**config.mk**
```make
export PLATFORM = ihp-sg13g2
export DESIGN_NAME = id_ex_stage
export DESIGN_NICKNAME = d
export VERILOG_FILES = /design/src/rtl/id_ex_stage.sv
export SDC_FILE = /design/constraint.sdc
export NUM_CORES = 1
export LEC_CHECK = 0
export BUFFER_PORTS_ARGS = -buffer_cell sg13g2_buf_2
export CORE_MARGIN = 24
export CORE_UTILIZATION = 40
export CTS_BUF_LIST = sg13g2_buf_4 sg13g2_buf_8 sg13g2_buf_16
export DETAILED_ROUTE_END_ITERATION = 10
export GPL_TIMING_DRIVEN = 0
export HOLD_SLACK_MARGIN = 0.03
export PLACE_DENSITY_LB_ADDON = 0.05
export SLEW_MARGIN = 15
export SYNTH_ARGS = -nofsm -noshare
export SYNTH_HDL_FRONTEND = slang
export SYNTH_SLANG_ARGS = --single-unit
```
**constraint.sdc**
```tcl
create_clock -name clk -period 2.5 [get_ports clk]
set_input_delay 0.125 -clock clk [delete_from_list [all_inputs] [get_ports clk]]
set_output_delay 0.125 -clock clk [all_outputs]
set_load 0.03 [all_outputs]
```
**src/rtl/id_ex_stage.sv**
```systemverilog
// ID->EX pipeline register: regfile read addressing, operand select, RAW hazard stall, valid/ready handshake with flush.
// Optional macro ID_EX_FORWARD_EN enables EX/MEM and WB bypassing; otherwise per-register pending counters interlock.
module id_ex_stage #(
    parameter int DATA_W = 32,
    parameter int ADDR_W = 5
) (
    input  logic              clk,
    input  logic              rst,
    input  logic              id_valid,
    output logic              id_ready,
    input  logic [31:0]       id_pc,
    input  logic [ADDR_W-1:0] id_rs1,
    input  logic [ADDR_W-1:0] id_rs2,
    input  logic              id_use_rs1,
    input  logic              id_use_rs2,
    input  logic [ADDR_W-1:0] id_rd,
    input  logic              id_rd_we,
    input  logic              id_is_load,
    input  logic [DATA_W-1:0] id_imm,
    input  logic [3:0]        id_alu_op,
    output logic [ADDR_W-1:0] raddr1,
    output logic [ADDR_W-1:0] raddr2,
    input  logic [DATA_W-1:0] rdata1,
    input  logic [DATA_W-1:0] rdata2,
    input  logic [ADDR_W-1:0] exm_rd,
    input  logic              exm_rd_we,
    input  logic              exm_is_load,
    input  logic [DATA_W-1:0] exm_data,
    input  logic [ADDR_W-1:0] wb_waddr,
    input  logic [DATA_W-1:0] wb_wdata,
    input  logic              wb_we,
    input  logic              flush,
    output logic              ex_valid,
    input  logic              ex_ready,
    output logic [31:0]       ex_pc,
    output logic [DATA_W-1:0] ex_op_a,
    output logic [DATA_W-1:0] ex_op_b,
    output logic [DATA_W-1:0] ex_imm,
    output logic [ADDR_W-1:0] ex_rd,
    output logic              ex_rd_we,
    output logic              ex_is_load,
    output logic [3:0]        ex_alu_op
);
    localparam int NREG = 2**ADDR_W;

    logic              ex_valid_reg;
    logic [31:0]       ex_pc_reg;
    logic [DATA_W-1:0] ex_op_a_reg, ex_op_b_reg, ex_imm_reg;
    logic [ADDR_W-1:0] ex_rd_reg;
    logic              ex_rd_we_reg, ex_is_load_reg;
    logic [3:0]        ex_alu_op_reg;

    logic                   stall, fire;
    logic [1:0][ADDR_W-1:0] src_idx;
    logic [1:0]             src_use;
    logic [1:0][DATA_W-1:0] src_rf, src_op;
    logic [1:0]             src_blk, src_haz;

    assign raddr1  = id_rs1;
    assign raddr2  = id_rs2;
    assign src_idx = {id_rs2, id_rs1};
    assign src_use = {id_use_rs2, id_use_rs1};
    assign src_rf  = {rdata2, rdata1};

`ifndef ID_EX_FORWARD_EN
    // Outstanding writers per register; a source is usable only once its count drains to zero.
    logic [NREG-1:0][1:0] pend_reg, pend_next;
    logic                 inc_en, wb_dec_en, fl_dec_en;
    logic                 unused_nofwd;

    assign inc_en    = fire && id_rd_we && (id_rd != '0);
    assign wb_dec_en = wb_we && (wb_waddr != '0);
    assign fl_dec_en = flush && ex_valid_reg && ex_rd_we_reg && (ex_rd_reg != '0);
    assign unused_nofwd = ^{exm_rd, exm_rd_we, exm_is_load, exm_data, wb_wdata};

    generate
        for (genvar gi = 0; gi < NREG; gi++) begin : g_pend
            logic inc_hit, wb_hit, fl_hit;
            assign inc_hit = inc_en && (id_rd == ADDR_W'(gi));
            assign wb_hit  = wb_dec_en && (wb_waddr == ADDR_W'(gi));
            assign fl_hit  = fl_dec_en && (ex_rd_reg == ADDR_W'(gi));
            assign pend_next[gi] = pend_reg[gi] + {1'b0, inc_hit} - {1'b0, wb_hit} - {1'b0, fl_hit};
        end
    endgenerate

    always_ff @(posedge clk or negedge rst) begin
        if (!rst) begin
            pend_reg <= '0;
        end else begin
            pend_reg <= pend_next;
        end
    end
`endif

    generate
        for (genvar gi = 0; gi < 2; gi++) begin : g_src
`ifdef ID_EX_FORWARD_EN
            // Youngest producer wins; a load still in EX/MEM has no data yet and must not bypass.
            assign src_op[gi] = (src_idx[gi] == '0) ? '0 :
                                (exm_rd_we && !exm_is_load && (exm_rd == src_idx[gi])) ? exm_data :
                                (wb_we && (wb_waddr == src_idx[gi])) ? wb_wdata :
                                src_rf[gi];
            assign src_blk[gi] = (ex_valid_reg && ex_rd_we_reg && (ex_rd_reg == src_idx[gi])) ||
                                 (exm_rd_we && exm_is_load && (exm_rd == src_idx[gi]));
`else
            assign src_op[gi]  = (src_idx[gi] == '0) ? '0 : src_rf[gi];
            assign src_blk[gi] = (pend_reg[src_idx[gi]] != 2'd0);
`endif
            assign src_haz[gi] = src_use[gi] && (src_idx[gi] != '0) && src_blk[gi];
        end
    endgenerate

    assign stall    = |src_haz;
    assign id_ready = !stall && (!ex_valid_reg || ex_ready) && !flush;
    assign fire     = id_valid && id_ready;

    always_ff @(posedge clk or negedge rst) begin
        if (!rst) begin
            ex_valid_reg   <= 1'b0;
            ex_pc_reg      <= '0;
            ex_op_a_reg    <= '0;
            ex_op_b_reg    <= '0;
            ex_imm_reg     <= '0;
            ex_rd_reg      <= '0;
            ex_rd_we_reg   <= 1'b0;
            ex_is_load_reg <= 1'b0;
            ex_alu_op_reg  <= '0;
        end else begin
            if (flush) begin
                ex_valid_reg <= 1'b0;
            end else if (fire) begin
                ex_valid_reg <= 1'b1;
            end else if (ex_ready) begin
                ex_valid_reg <= 1'b0;
            end
            // Data fields only move on an accepted instruction; a flush leaves them stale.
            if (fire) begin
                ex_pc_reg      <= id_pc;
                ex_op_a_reg    <= src_op[0];
                ex_op_b_reg    <= src_op[1];
                ex_imm_reg     <= id_imm;
                ex_rd_reg      <= id_rd;
                ex_rd_we_reg   <= id_rd_we;
                ex_is_load_reg <= id_is_load;
                ex_alu_op_reg  <= id_alu_op;
            end
        end
    end

    assign ex_valid   = ex_valid_reg;
    assign ex_pc      = ex_pc_reg;
    assign ex_op_a    = ex_op_a_reg;
    assign ex_op_b    = ex_op_b_reg;
    assign ex_imm     = ex_imm_reg;
    assign ex_rd      = ex_rd_reg;
    assign ex_rd_we   = ex_rd_we_reg;
    assign ex_is_load = ex_is_load_reg;
    assign ex_alu_op  = ex_alu_op_reg;
endmodule

```
== Yosys cells after proc, flatten, opt, wreduce, memory -nomap -nowiden ==
Cells that the tools add are included.

* $add $sub $neg: 96
* Multipliers: 0
* Div/mod/pow operators: 0
* $lt $le $gt $ge: 2
* Equal/unequal tests: 93
* Shift-type cells: 0
* Mux-type cells: 9
* Bitwise operators: 0
* Reductions and logical operators: 127

{| class="wikitable"
|+ Operators with widths
! cell !! count
|-
| 5-bit equality test (second input constant) || 48
|-
| 2-bit by 1-bit subtractor with 2-bit output || 64
|-
| 5-bit by 4-bit equality test with 1-bit output (second input constant) || 24
|-
| 1-bit logical AND || 109
|-
| 2-bit by 1-bit adder with 2-bit output || 32
|-
| 32-bit two-way mux || 2
|-
| 5-bit by 3-bit equality test with 1-bit output (second input constant) || 12
|-
| 5-bit by 2-bit equality test with 1-bit output (second input constant) || 6
|-
| 5-bit zero test || 5
|-
| 5-bit nonzero test || 5
|-
| 2-bit binary-select mux with 5-bit select || 2
|-
| 5-bit by 1-bit equality test with 1-bit output (second input constant) || 3
|-
| 5-bit by 6-bit < comparator with 1-bit output (second input constant) || 2
|-
| 2-bit two-way mux || 2
|-
| 2-bit nonzero test || 2
|-
| 1-bit zero test || 3
|-
| 1-bit two-way mux || 3
|-
| 3-bit nonzero test || 1
|-
| 2-bit OR reduction || 1
|-
| 1-bit logical OR || 1
|}

* Register bits after elaboration: 204
* Latch bits: 0
* RAM bits: 0
* ROM bits: 0
* Input port bits: 233
* Output and inout bits: 151
* Logic and storage cells: 368
* Memories kept: 0

== Longest topological paths before layout ==
Gate-level depths: netlist (run 1).

* Depth in word-level cells: 15
* Mapped depth: 15

== Worst setup path before layout (run 1) ==
OpenSTA, ideal clock, no wires.

* Path kind: in2reg
* Start: input id_rs2[0]
* End: register pend_reg[51] in the netlist's numbering
* Setup time: 0.129 ns
* Arrival time: 1.691 ns
* Data required time: 2.371 ns
* Path slack: 0.680 ns
* Stages: 13
* Buffers on the path: 5
* Path through: buf_2 > buf_2 > mux4_1 > nor4_1 > or4_1 > o21ai_1 > buf_2 > or2_1 > buf_4 > buf_8 > or3_1 > a221oi_1 > xnor2_1

{| class="wikitable"
|+ RTL lines
! element !! line !! RTL
|-
| start, declared || 13 || <nowiki>input logic [ADDR_W-1:0] id_rs2,</nowiki>
|-
| end signal, assigned || 90 || <nowiki>pend_reg <= pend_next;</nowiki>
|-
| end, declared || 67 || <nowiki>logic [NREG-1:0][1:0] pend_reg, pend_next;</nowiki>
|}

==> out/qor.yml, run 1 <==
h-tree-depth: 2
hold_viol: 0
clock-root-buffer: "buf_8"
grt_start_max_net_pins: 9
drcViolationCount: 0
slew_headroom: 0.738
final_nets: 1914
crit_slowest_cell: "mux4_1"
path_cells: "buf_1, nor2_2, mux4_1, a221oi_1, a221oi_1, buf_2, o21ai_1, or2_1, buf_4, buf_8, buf_2, buf_4, buf_2, nor2_1, nor3_1, xnor2_1"
rsz0062_at_grt: "no"
crit_fanout: 8
ys_top_cells_by_area: "dfrbpq_1, mux2_1, xnor2_1"
numPortBuffers: 303
synth_top_cell_by_area: "dfrbpq_1"
core-area_um2: 48600
insertion_delay_ns: 0.32
layout_setup_ws_ns: 0.185
final_cell_area_um2: 26800
drt_iter0_markers: 485
final_max_slew_viol_count: 0
taps: 0
metal4_length_um: 1430
critPathTopFamily: "buffers and inverters"
synth_area_um2: 19700
power-per-cell-area_nw_per_um2: 536
startpoint_type: "flip-flop"
cts_buffers: 31
first_pass_iters: 4
r2r_cells: 16
die_area_um2: 73000
power_mw: 14.3
cts_buffer_depth: 3
vias: 10200
cts.sink_count: 202
num_io_pins: 384
track_usage: 0.103
yosysUniqueCellTypes: 34
power_leakage_nw: 1570
ir_worst_vdd_mv: 6.80
skew_ns: 0.0182
synth-seq-cells: 202
place_congestion: 0.618
drive_above_1_share: 0.231
viasPerCell: 6.06
tightestPinTransition_ns: 0.657
start_util: 0.406
hold_path.class: "in2reg"
placed_area_um2: 23000
grt-ovfl-total: 0
path_common_cell: "buf_2"
synth_warnings: 1
top_layer_used: "Metal4"
antenna_found_initial: 0
outcome: "completed"
cp_slowest_stage_delay_ns: 0.20
synth_nets: 1362
worst-path-buf-inv: 7
grt_pass1_wl_um: 83900
num_rows: 58
wl_metal2_um: 29100
fanout_violations: 0
fmax_mhz: 432
ys_seq_area_frac: 0.501
setup_viol: 0
path_class: "reg2reg"
cts_tree: "built"
die_y_um: 270
area_delta_synth_final_pct: 35.6
drtAntennaViolNets: 0
grt_pass1_vias: 10600
maxCapViolCount: 0
wl_um: 58900
post-place-ws_ns: -0.733
metal3_length_um: 28300
clk_pin_slew_worst_paths_ns: 0.03
largest_reg_flops: 62
synth_top_area_share: 0.501
dp_hpwl_um: 45000
die_w_um: 270
finalCritPeriodShare: 0.926
dominantRegCellSynth: "dfrbpq_1"
min_period_ns: 2.31
worstPathRequired_ns: 2.68
antennaDiodeCount: 0
syn_area_per_cell_um2: 17.5
cp-end-kind: "flip-flop"
critPathArrivalTime_ns: 2.50
cp.depth: 16
routedWlPerCell_um: 35.0
synthCells: 1129
worstHoldPathCells: 2
==> cell families after synthesis <==
family	Yosys count	share of synthesized area
compound gates	146	0.0748
simple gates	411	0.183
mux	92	0.0957
buf+inv	159	0.0578
xor+xnor	119	0.0875
flops	202	0.501
==> per-stage QoR <==
step / hold WS [ns] / TNS [ns] / utilization / cells
6_report: 0.0623 / 0 / 0.551 / 1682
5_1_grt: 0.0394 / 0 / 0.551 / 1682
4_1_cts: 0.0393 / 0 / 0.550 / 1682
3_5_place_dp: 0.268 / -43.23 / 0.474 / 1509
3_3_place_gp: 0.265 / -95.42 / 0.463 / 1432
2_1_floorplan: 0.206 / 0 / - / 1129
==> final timing paths <==
path	start	to	slack [ns]
setup / recovery	pend_reg[16]	pend_reg[49]	0.19
hold / removal	id_rd_we	ex_rd_we	0.06
hold reg to reg	pend_reg[25]	pend_reg[25]	0.27
max in group asynchronous	rst	ex_pc[11]	1.41
min in group asynchronous	rst	pend_reg[50]	0.27
setup reg to reg	pend_reg[16]	pend_reg[49]	0.19
==> cell usage in the layout (no fill, tap or decap) <==
master,synthesis,layout
buf_4,5,9
buf_16,0,29
and2_1,34,34
buf_1,50,117
buf_8,3,8
nor2_1,96,94
or4_1,2,2
dfrbpq_2,0,1
a21o_1,3,3
nand2b_1,19,19
and3_1,4,4
nor3_1,19,19
and4_1,5,5
nand3_1,79,79
inv_1,78,78
or2_1,43,43
nor2b_1,26,26
mux2_1,81,81
nand4_1,9,9
dfrbpq_1,202,201
a21oi_1,26,26
or3_1,6,6
o21ai_1,89,89
a22oi_1,3,3
mux4_1,11,11
nand3b_1,2,2
nor4_2,1,1
nor2_2,1,3
nand2_1,51,51
dlygate4sd3_1,0,135
nor3_2,2,2
xor2_1,18,18
xnor2_1,101,101
inv_4,1,1
a221oi_1,25,25
buf_2,22,335
nor4_1,12,12
==> metal layers <==
metal	up-vias	track usage
Metal2	4915	0.239
Metal1	5070	-
Metal5	-	0
Metal3	212	0.177
Metal4	0	0.00219
==> synth_stat cells (22+ instances only) <==
master,n
dfrbpq_1,202
and2_1,34
nor2_1,96
or2_1,43
a21oi_1,26
o21ai_1,89
nor2b_1,26
nand3_1,79
mux2_1,81
buf_2,22
nand2_1,51
xnor2_1,101
a221oi_1,25
inv_1,78
buf_1,50
==> where the power goes <==
| group | total (mW) | internal, mW | switching (mW) |
|---|---|---|---|
| logic | 4.43 | 1.88 | 2.55 |
| clock network | 2.84 | 1.82 | 1.01 |
| registers | 7.07 | 6.46 | 0.607 |
==> cell type report <==
type	instances	area [um^2]
timing repair buffer	520	5600
buffer	79	699
sequential	202	9900
fill	2606	21800
inverter	79	435
multi-input combinational	768	8710
clock buffer	34	1430
==> worst reg2reg max path, stage delays in order, from the launching register on <==
cell      delay [ns]
dfrbpq_1        0.16
buf_1           0.14
nor2_2          0.06
mux4_1          0.20
a221oi_1        0.17
a221oi_1        0.11
buf_2           0.12
o21ai_1         0.15
or2_1           0.11
buf_4           0.10
buf_8           0.08
buf_2           0.14
buf_4           0.14
buf_2           0.17
nor2_1          0.08
nor3_1          0.13
xnor2_1         0.12
==> timing repair <==
item | in CTS | in global routing
pin swaps | 2 | 2
gates resized for setup | 7 | 12
hold buffers | 135 | 0
setup endpoints to repair | 107 | 87
setup buffers | 4 | 1
hold endpoints to repair | 134 | 0
Note: power is estimated with default switching activity, not from simulation.
==> run 2: changes to the inputs <==
==> constraint.sdc (replaced) <==
create_clock -name clk -period 2.88 [get_ports clk]
set_input_delay 0.144 -clock clk [delete_from_list [all_inputs] [get_ports clk]]
set_output_delay 0.144 -clock clk [all_outputs]
set_load 0.03 [all_outputs]
==> out/qor.yml, run 2 (synthesis gave the netlist of run 1 again) <==
viasPerCell: 6.08  # was 6.06
startpoint: "pend_reg[44]"  # was pend_reg[16]
drtAntennaViolNets: 0  # unchanged
power_leakage_nw: 1570  # about the same
slew_headroom: 0.741  # was 0.738
area_delta_synth_final_pct: 35.4  # was 35.6%
ir_worst_vdd_mv: 5.89  # was 6.80 mV
r2r_cells: 15  # was 16
power_switching_mw: 3.61  # was 4.17 mW
switching_share: 0.291  # about the same
vias: 10200  # about the same
power_mw: 12.4  # was 14.3 mW
worstReg2RegEnd: "ex_valid"  # was pend_reg[49]
pwr-share-clk: 0.198  # about the same
place_congestion: 0.618  # unchanged
seqCellArea_um2: 9900  # about the same
cp_slowest_stage_delay_ns: 0.39  # was 0.20 ns
cts_buffers: 31  # unchanged
fmax_mhz: 374  # was 432 MHz
track_usage: 0.103  # about the same
drive_above_1_share: 0.224  # was 0.231
grt-ovfl-total: 0  # unchanged
first_pass_iters: 4  # unchanged
comb_power_share: 0.309  # about the same
numPortBuffers: 303  # unchanged
taps: 0  # unchanged
final_max_slew_viol_count: 0  # unchanged
startpoint_type: "flip-flop"  # unchanged
grt_pass1_wl_um: 83900  # about the same
antenna_found_initial: 0  # unchanged
cts_buffer_depth: 3  # unchanged
power-per-cell-area_nw_per_um2: 465  # was 536 nW/um^2
rsz0062_at_grt: "no"  # unchanged
layout_setup_ws_ns: 0.206  # was 0.185 ns
skew_ns: 0.0189  # was 0.0182 ns
multi_input_area_um2: 8700  # was 8710 um^2
num_io_pins: 384  # unchanged
die_w_um: 270  # unchanged
grt_start_max_net_pins: 9  # unchanged
grt_pass1_vias: 10600  # unchanged
largest_reg_flops: 62  # unchanged
num_rows: 58  # unchanged
internal_power_mw: 8.82  # was 10.2 mW
h-tree-depth: 2  # unchanged
insertion_delay_ns: 0.32  # about the same
hold_viol: 0  # unchanged
clk_pin_slew_worst_paths_ns: 0.03  # about the same
fanout_violations: 0  # unchanged
crit_slowest_cell: "dlygate4sd3_1"  # was mux4_1
wl_um: 58900  # about the same
setup_viol: 0  # unchanged
maxCapViolCount: 0  # unchanged
clock-root-buffer: "buf_8"  # unchanged
tightestPinTransition_ns: 0.649  # was 0.657 ns
finalCritPeriodShare: 0.929  # was 0.926
endpoint: "ex_valid"  # was pend_reg[49]
min_period_ns: 2.67  # was 2.31 ns
die_y_um: 270  # unchanged
path_class: "reg2reg"  # unchanged
die_area_um2: 73000  # unchanged
drcViolationCount: 0  # unchanged
path_cells: "buf_1, or2_1, mux4_1, a221oi_1, or4_1, o21ai_1, buf_2, or2_1, buf_4, buf_8, buf_1, buf_4, buf_1, o21ai_1, dlygate4sd3_1"  # was buf_1, nor2_2, mux4_1, a221oi_1, a221oi_1, buf_2, o21ai_1, or2_1, buf_4, buf_8, buf_2, buf_4, buf_2, nor2_1, nor3_1, xnor2_1
seqPwrFrac: 0.493  # about the same
outcome: "completed"  # unchanged
final_nets: 1914  # unchanged
core-area_um2: 48600  # unchanged
crit_fanout: 8  # unchanged
num-fill-cells: 2618  # was 2606
hold_path.class: "in2reg"  # unchanged
dp_hpwl_um: 45000  # unchanged
drt_iter0_markers: 518  # was 485
r2r-start: "pend_reg[44]"  # was pend_reg[16]
start_util: 0.406  # unchanged
antennaDiodeCount: 0  # unchanged
cts.sink_count: 202  # unchanged
routedWlPerCell_um: 35.0  # about the same
critPathArrivalTime_ns: 2.87  # was 2.50 ns
final_cell_mix: "buf_2, dfrbpq_1, dlygate4sd3_1"  # unchanged
r2r_slack_ns: 0.21  # was 0.19 ns
cp-end-kind: "flip-flop"  # unchanged
cts_tree: "built"  # unchanged
post-place-ws_ns: -0.372  # was -0.733 ns
path_common_cell: "buf_1"  # was buf_2
worstPathRequired_ns: 3.08  # was 2.68 ns
mostFrequentLayoutCell: "buf_2"  # unchanged
## run 2: metrics by stage
| step | TNS, ns | instances | utilization | instance area [um^2] | hold slack (ns) |
|---|---|---|---|---|---|
| floorplan | 0 | 1129 | - | 19700 | 0.225 |
| finish | 0 | 1682 | 0.550 | 26700 | 0.0765 |
| global route | 0 | 1682 | 0.550 | 26700 | 0.0584 |
| global placement | -24.64 | 1432 | 0.463 | 22500 | 0.265 |
| detailed placement | -7.62 | 1509 | 0.474 | 23000 | 0.268 |
| CTS | 0 | 1682 | 0.550 | 26700 | 0.0583 |
## run 2: worst min-delay path by stage
stage / from / to / slack, ns / depth (start not counted)
3_5_place_dp: pend_reg[45] / pend_reg[45] / 0.27 / 1
4_1_cts: id_rd[1] / ex_rd[1] / 0.06 / 2
2_1_floorplan: flush / ex_valid / 0.23 / 1
3_3_place_gp: pend_reg[5] / pend_reg[5] / 0.26 / 1
5_1_grt: id_rd[1] / ex_rd[1] / 0.06 / 2
6_report: id_rd_we / ex_rd_we / 0.08 / 2
## run 2: worst max-delay path, delay by kind of cell, from the launching register on
family                 cells  cell delay, ns
buffers and inverters      8            1.48
AND/OR/NAND/NOR            3            0.43
AO/OA/AOI/OAI              3            0.27
multiplexers               1            0.19
flip-flops                 1            0.17
## run 2: timing repair
action                                  CTS  global route
hold buffers                            135             0
setup buffers                             4             0
endpoints found under the hold margin   134             0
pin swaps                                 2             0
endpoints found under the setup margin   12            12
gates cloned                              0             0
gates resized for setup                   1             2
## run 2: layer usage
layer | track usage | part of all wire | wire [um]
Metal2 | 0.239 | 0.50 | 29300
Metal3 | 0.177 | 0.48 | 28300
Metal4 | 0.00219 | 0.023 | 1330
Metal5 | 0 | 0 | 0
## run 2: cell type report
class                      instances  area share
timing repair buffer             519       0.208
inverter                          79      0.0163
multi-input combinational        768       0.326
clock buffer                      34      0.0536
buffer                            80      0.0264
sequential                       202       0.370
## run 2: power groups by stage
stage          clock, mW  sequential [mW]  combinational, mW
6_report            2.46             6.13               3.84
5_1_grt             2.58             6.24               4.11
4_1_cts             2.47             6.12               3.84
3_5_place_dp           0             6.14               3.69
3_3_place_gp           0             6.14               3.65
2_1_floorplan          0             6.91               1.44
==> run 3: changes to the inputs <==
--- a/config.mk
+++ b/config.mk
@@ -8,7 +8,7 @@
 export BUFFER_PORTS_ARGS = -buffer_cell sg13g2_buf_2
 export CORE_MARGIN = 24
 export CORE_UTILIZATION = 40
-export CTS_BUF_LIST = sg13g2_buf_4 sg13g2_buf_8 sg13g2_buf_16
+export CTS_BUF_LIST = sg13g2_buf_16
 export DETAILED_ROUTE_END_ITERATION = 10
 export GPL_TIMING_DRIVEN = 0
 export HOLD_SLACK_MARGIN = 0.03
==> out/qor.yml, run 3 (synthesis gave the netlist of run 1 again) <==
r2r_cells: 16  # was 15
rsz0062_at_grt: "no"  # unchanged
switching_share: 0.287  # was 0.291
h-tree-depth: 2  # unchanged
drtAntennaViolNets: 0  # unchanged
insertion_delay_ns: 0.26  # was 0.32 ns
hold_viol: 0  # unchanged
die_w_um: 270  # unchanged
final_max_slew_viol_count: 0  # unchanged
place_congestion: 0.618  # unchanged
grt-ovfl-total: 0  # unchanged
skew_ns: 0.0116  # was 0.0189 ns
power_leakage_nw: 1650  # was 1570 nW
min_period_ns: 2.60  # was 2.67 ns
largest_reg_flops: 62  # unchanged
power_switching_mw: 3.56  # was 3.61 mW
cts_buffers: 31  # unchanged
outcome: "completed"  # unchanged
core-area_um2: 48600  # unchanged
slew_headroom: 0.760  # was 0.741
num-fill-cells: 2766  # was 2618
track_usage: 0.0970  # was 0.103
worstReg2RegEnd: "pend_reg[49]"  # was ex_valid
start_util: 0.406  # unchanged
seqPwrFrac: 0.492  # was 0.493
num_rows: 58  # unchanged
vias: 9589  # was 10.2k
dp_hpwl_um: 45000  # unchanged
tightestPinTransition_ns: 0.601  # was 0.649 ns
num_io_pins: 384  # unchanged
ir_worst_vdd_mv: 5.55  # was 5.89 mV
setup_viol: 0  # unchanged
cts.sink_count: 202  # unchanged
final_cell_mix: "buf_2, dfrbpq_1, buf_1"  # was buf_2, dfrbpq_1, dlygate4sd3_1
clock-root-buffer: "buf_16"  # was buf_8
cts_tree: "built"  # unchanged
drt_iter0_markers: 427  # was 518
wl_um: 55800  # was 58900 um
cts_buffer_depth: 3  # unchanged
multi_input_area_um2: 8700  # unchanged
hold_end: "ex_op_a[28]"  # was ex_rd_we
maxCapViolCount: 0  # unchanged
pwr-share-clk: 0.210  # was 0.198
hp-start: "rdata1[28]"  # was id_rd_we
worstPathRequired_ns: 3.00  # was 3.08 ns
internal_power_mw: 8.86  # was 8.82 mW
comb_power_share: 0.298  # was 0.309
power-per-cell-area_nw_per_um2: 501  # was 465 nW/um^2
final_core_util: 0.510  # was 0.550
die_y_um: 270  # unchanged
viasPerCell: 6.16  # was 6.08
antenna_found_initial: 0  # unchanged
first_pass_iters: 4  # unchanged
fmax_mhz: 385  # was 374 MHz
critPathArrivalTime_ns: 2.72  # was 2.87 ns
taps: 0  # unchanged
final_nets: 1789  # was 1914
grt_pass1_vias: 9946  # was 10.6k
r2r_slack_ns: 0.28  # was 0.21 ns
whs_ns: 0.0563  # was 0.0765 ns
routedWlPerCell_um: 35.9  # was 35.0 um
drive_above_1_share: 0.242  # was 0.224
crit_fanout: 8  # unchanged
grt_pass1_wl_um: 78600  # was 83900 um
r2r-start: "pend_reg[16]"  # was pend_reg[44]
grt_start_max_net_pins: 9  # unchanged
finalCritPeriodShare: 0.902  # was 0.929
seqCellArea_um2: 9900  # unchanged
antennaDiodeCount: 0  # unchanged
die_area_um2: 73000  # unchanged
clk_pin_slew_worst_paths_ns: 0.03  # about the same
power_mw: 12.4  # about the same
hold_path.class: "in2reg"  # unchanged
cp-end-kind: "flip-flop"  # unchanged
worstHoldPathCells: 3  # was 2
numPortBuffers: 303  # unchanged
startpoint_type: "flip-flop"  # unchanged
drcViolationCount: 0  # unchanged
mostFrequentLayoutCell: "buf_2"  # unchanged
area_delta_synth_final_pct: 25.6  # was 35.4%
path_class: "reg2reg"  # unchanged
fanout_violations: 0  # unchanged
-- run 3: through the flow --
step	TNS (ns)	instance area (um^2)	cells	worst slack, ns
6_report	0	24800	1557	0.283
4_1_cts	0	24700	1552	0.00314
5_1_grt	0	24800	1557	0.0549
2_1_floorplan	0	19700	1129	1.04
3_5_place_dp	-7.62	23000	1509	-0.372
3_3_place_gp	-24.64	22500	1432	-0.262
-- run 3: critical path: stages (launching register included) --
cell      delay (ns)
dfrbpq_1        0.16
buf_1           0.13
nor2_1          0.07
mux4_1          0.20
a221oi_1        0.18
a221oi_1        0.12
buf_2           0.12
o21ai_1         0.16
or2_1           0.11
buf_4           0.10
buf_8           0.08
buf_1           0.21
buf_4           0.17
buf_1           0.28
nor2_1          0.10
nor3_1          0.14
xnor2_1         0.12
-- run 3: area by class of cell --
class	count	share of cell area
inverter	79	0.0176
buffer	80	0.0285
timing repair buffer	394	0.142
clock buffer	34	0.0622
multi-input combinational	768	0.351
sequential	202	0.399
-- run 3: repair_timing --
action	in CTS	in global routing
pin swaps	2	1
setup buffers	2	2
hold buffers	7	3
cloned	0	0
endpoints found under the setup margin	12	41
gates resized for setup	1	2
hold endpoints to repair	7	3
-- run 3: layer usage --
metal | part of all wire | GRT usage | wire (um) | vias to the layer above
Metal5 | 0 | 0 | 0 | -
Metal1 | - | - | - | 4813
Metal2 | 0.48 | 0.218 | 26900 | 4599
Metal3 | 0.49 | 0.172 | 27600 | 177
Metal4 | 0.024 | 0.00219 | 1320 | 0
-- run 3: worst max-delay path by stage --
| stage | from | endpoint | slack (ns) | cells past startpoint |
|---|---|---|---|---|
| after floorplan | id_rs2[0] | pend_reg[51] | 1.04 | 13 |
| after global placement | rst | ex_pc[17] | -0.26 | 1 |
| after detailed placement | id_rs1[0] | ex_op_a[24] | -0.37 | 17 |
| after CTS | pend_reg[62] | ex_op_a[24] | 0.003 | 15 |
| after global routing | pend_reg[62] | ex_op_a[24] | 0.05 | 16 |
| final | pend_reg[16] | pend_reg[49] | 0.28 | 16 |
-- run 3: power by group through the flow --
| stage | combinational [mW] | clock [mW] | sequential (mW) |
|---|---|---|---|
| 3_5_place_dp | 3.69 | 0 | 6.14 |
| 4_1_cts | 3.72 | 2.62 | 6.12 |
| 5_1_grt | 3.97 | 2.73 | 6.23 |
| 6_report | 3.70 | 2.61 | 6.12 |
| 3_3_place_gp | 3.65 | 0 | 6.14 |
| 2_1_floorplan | 1.44 | 0 | 6.91 |
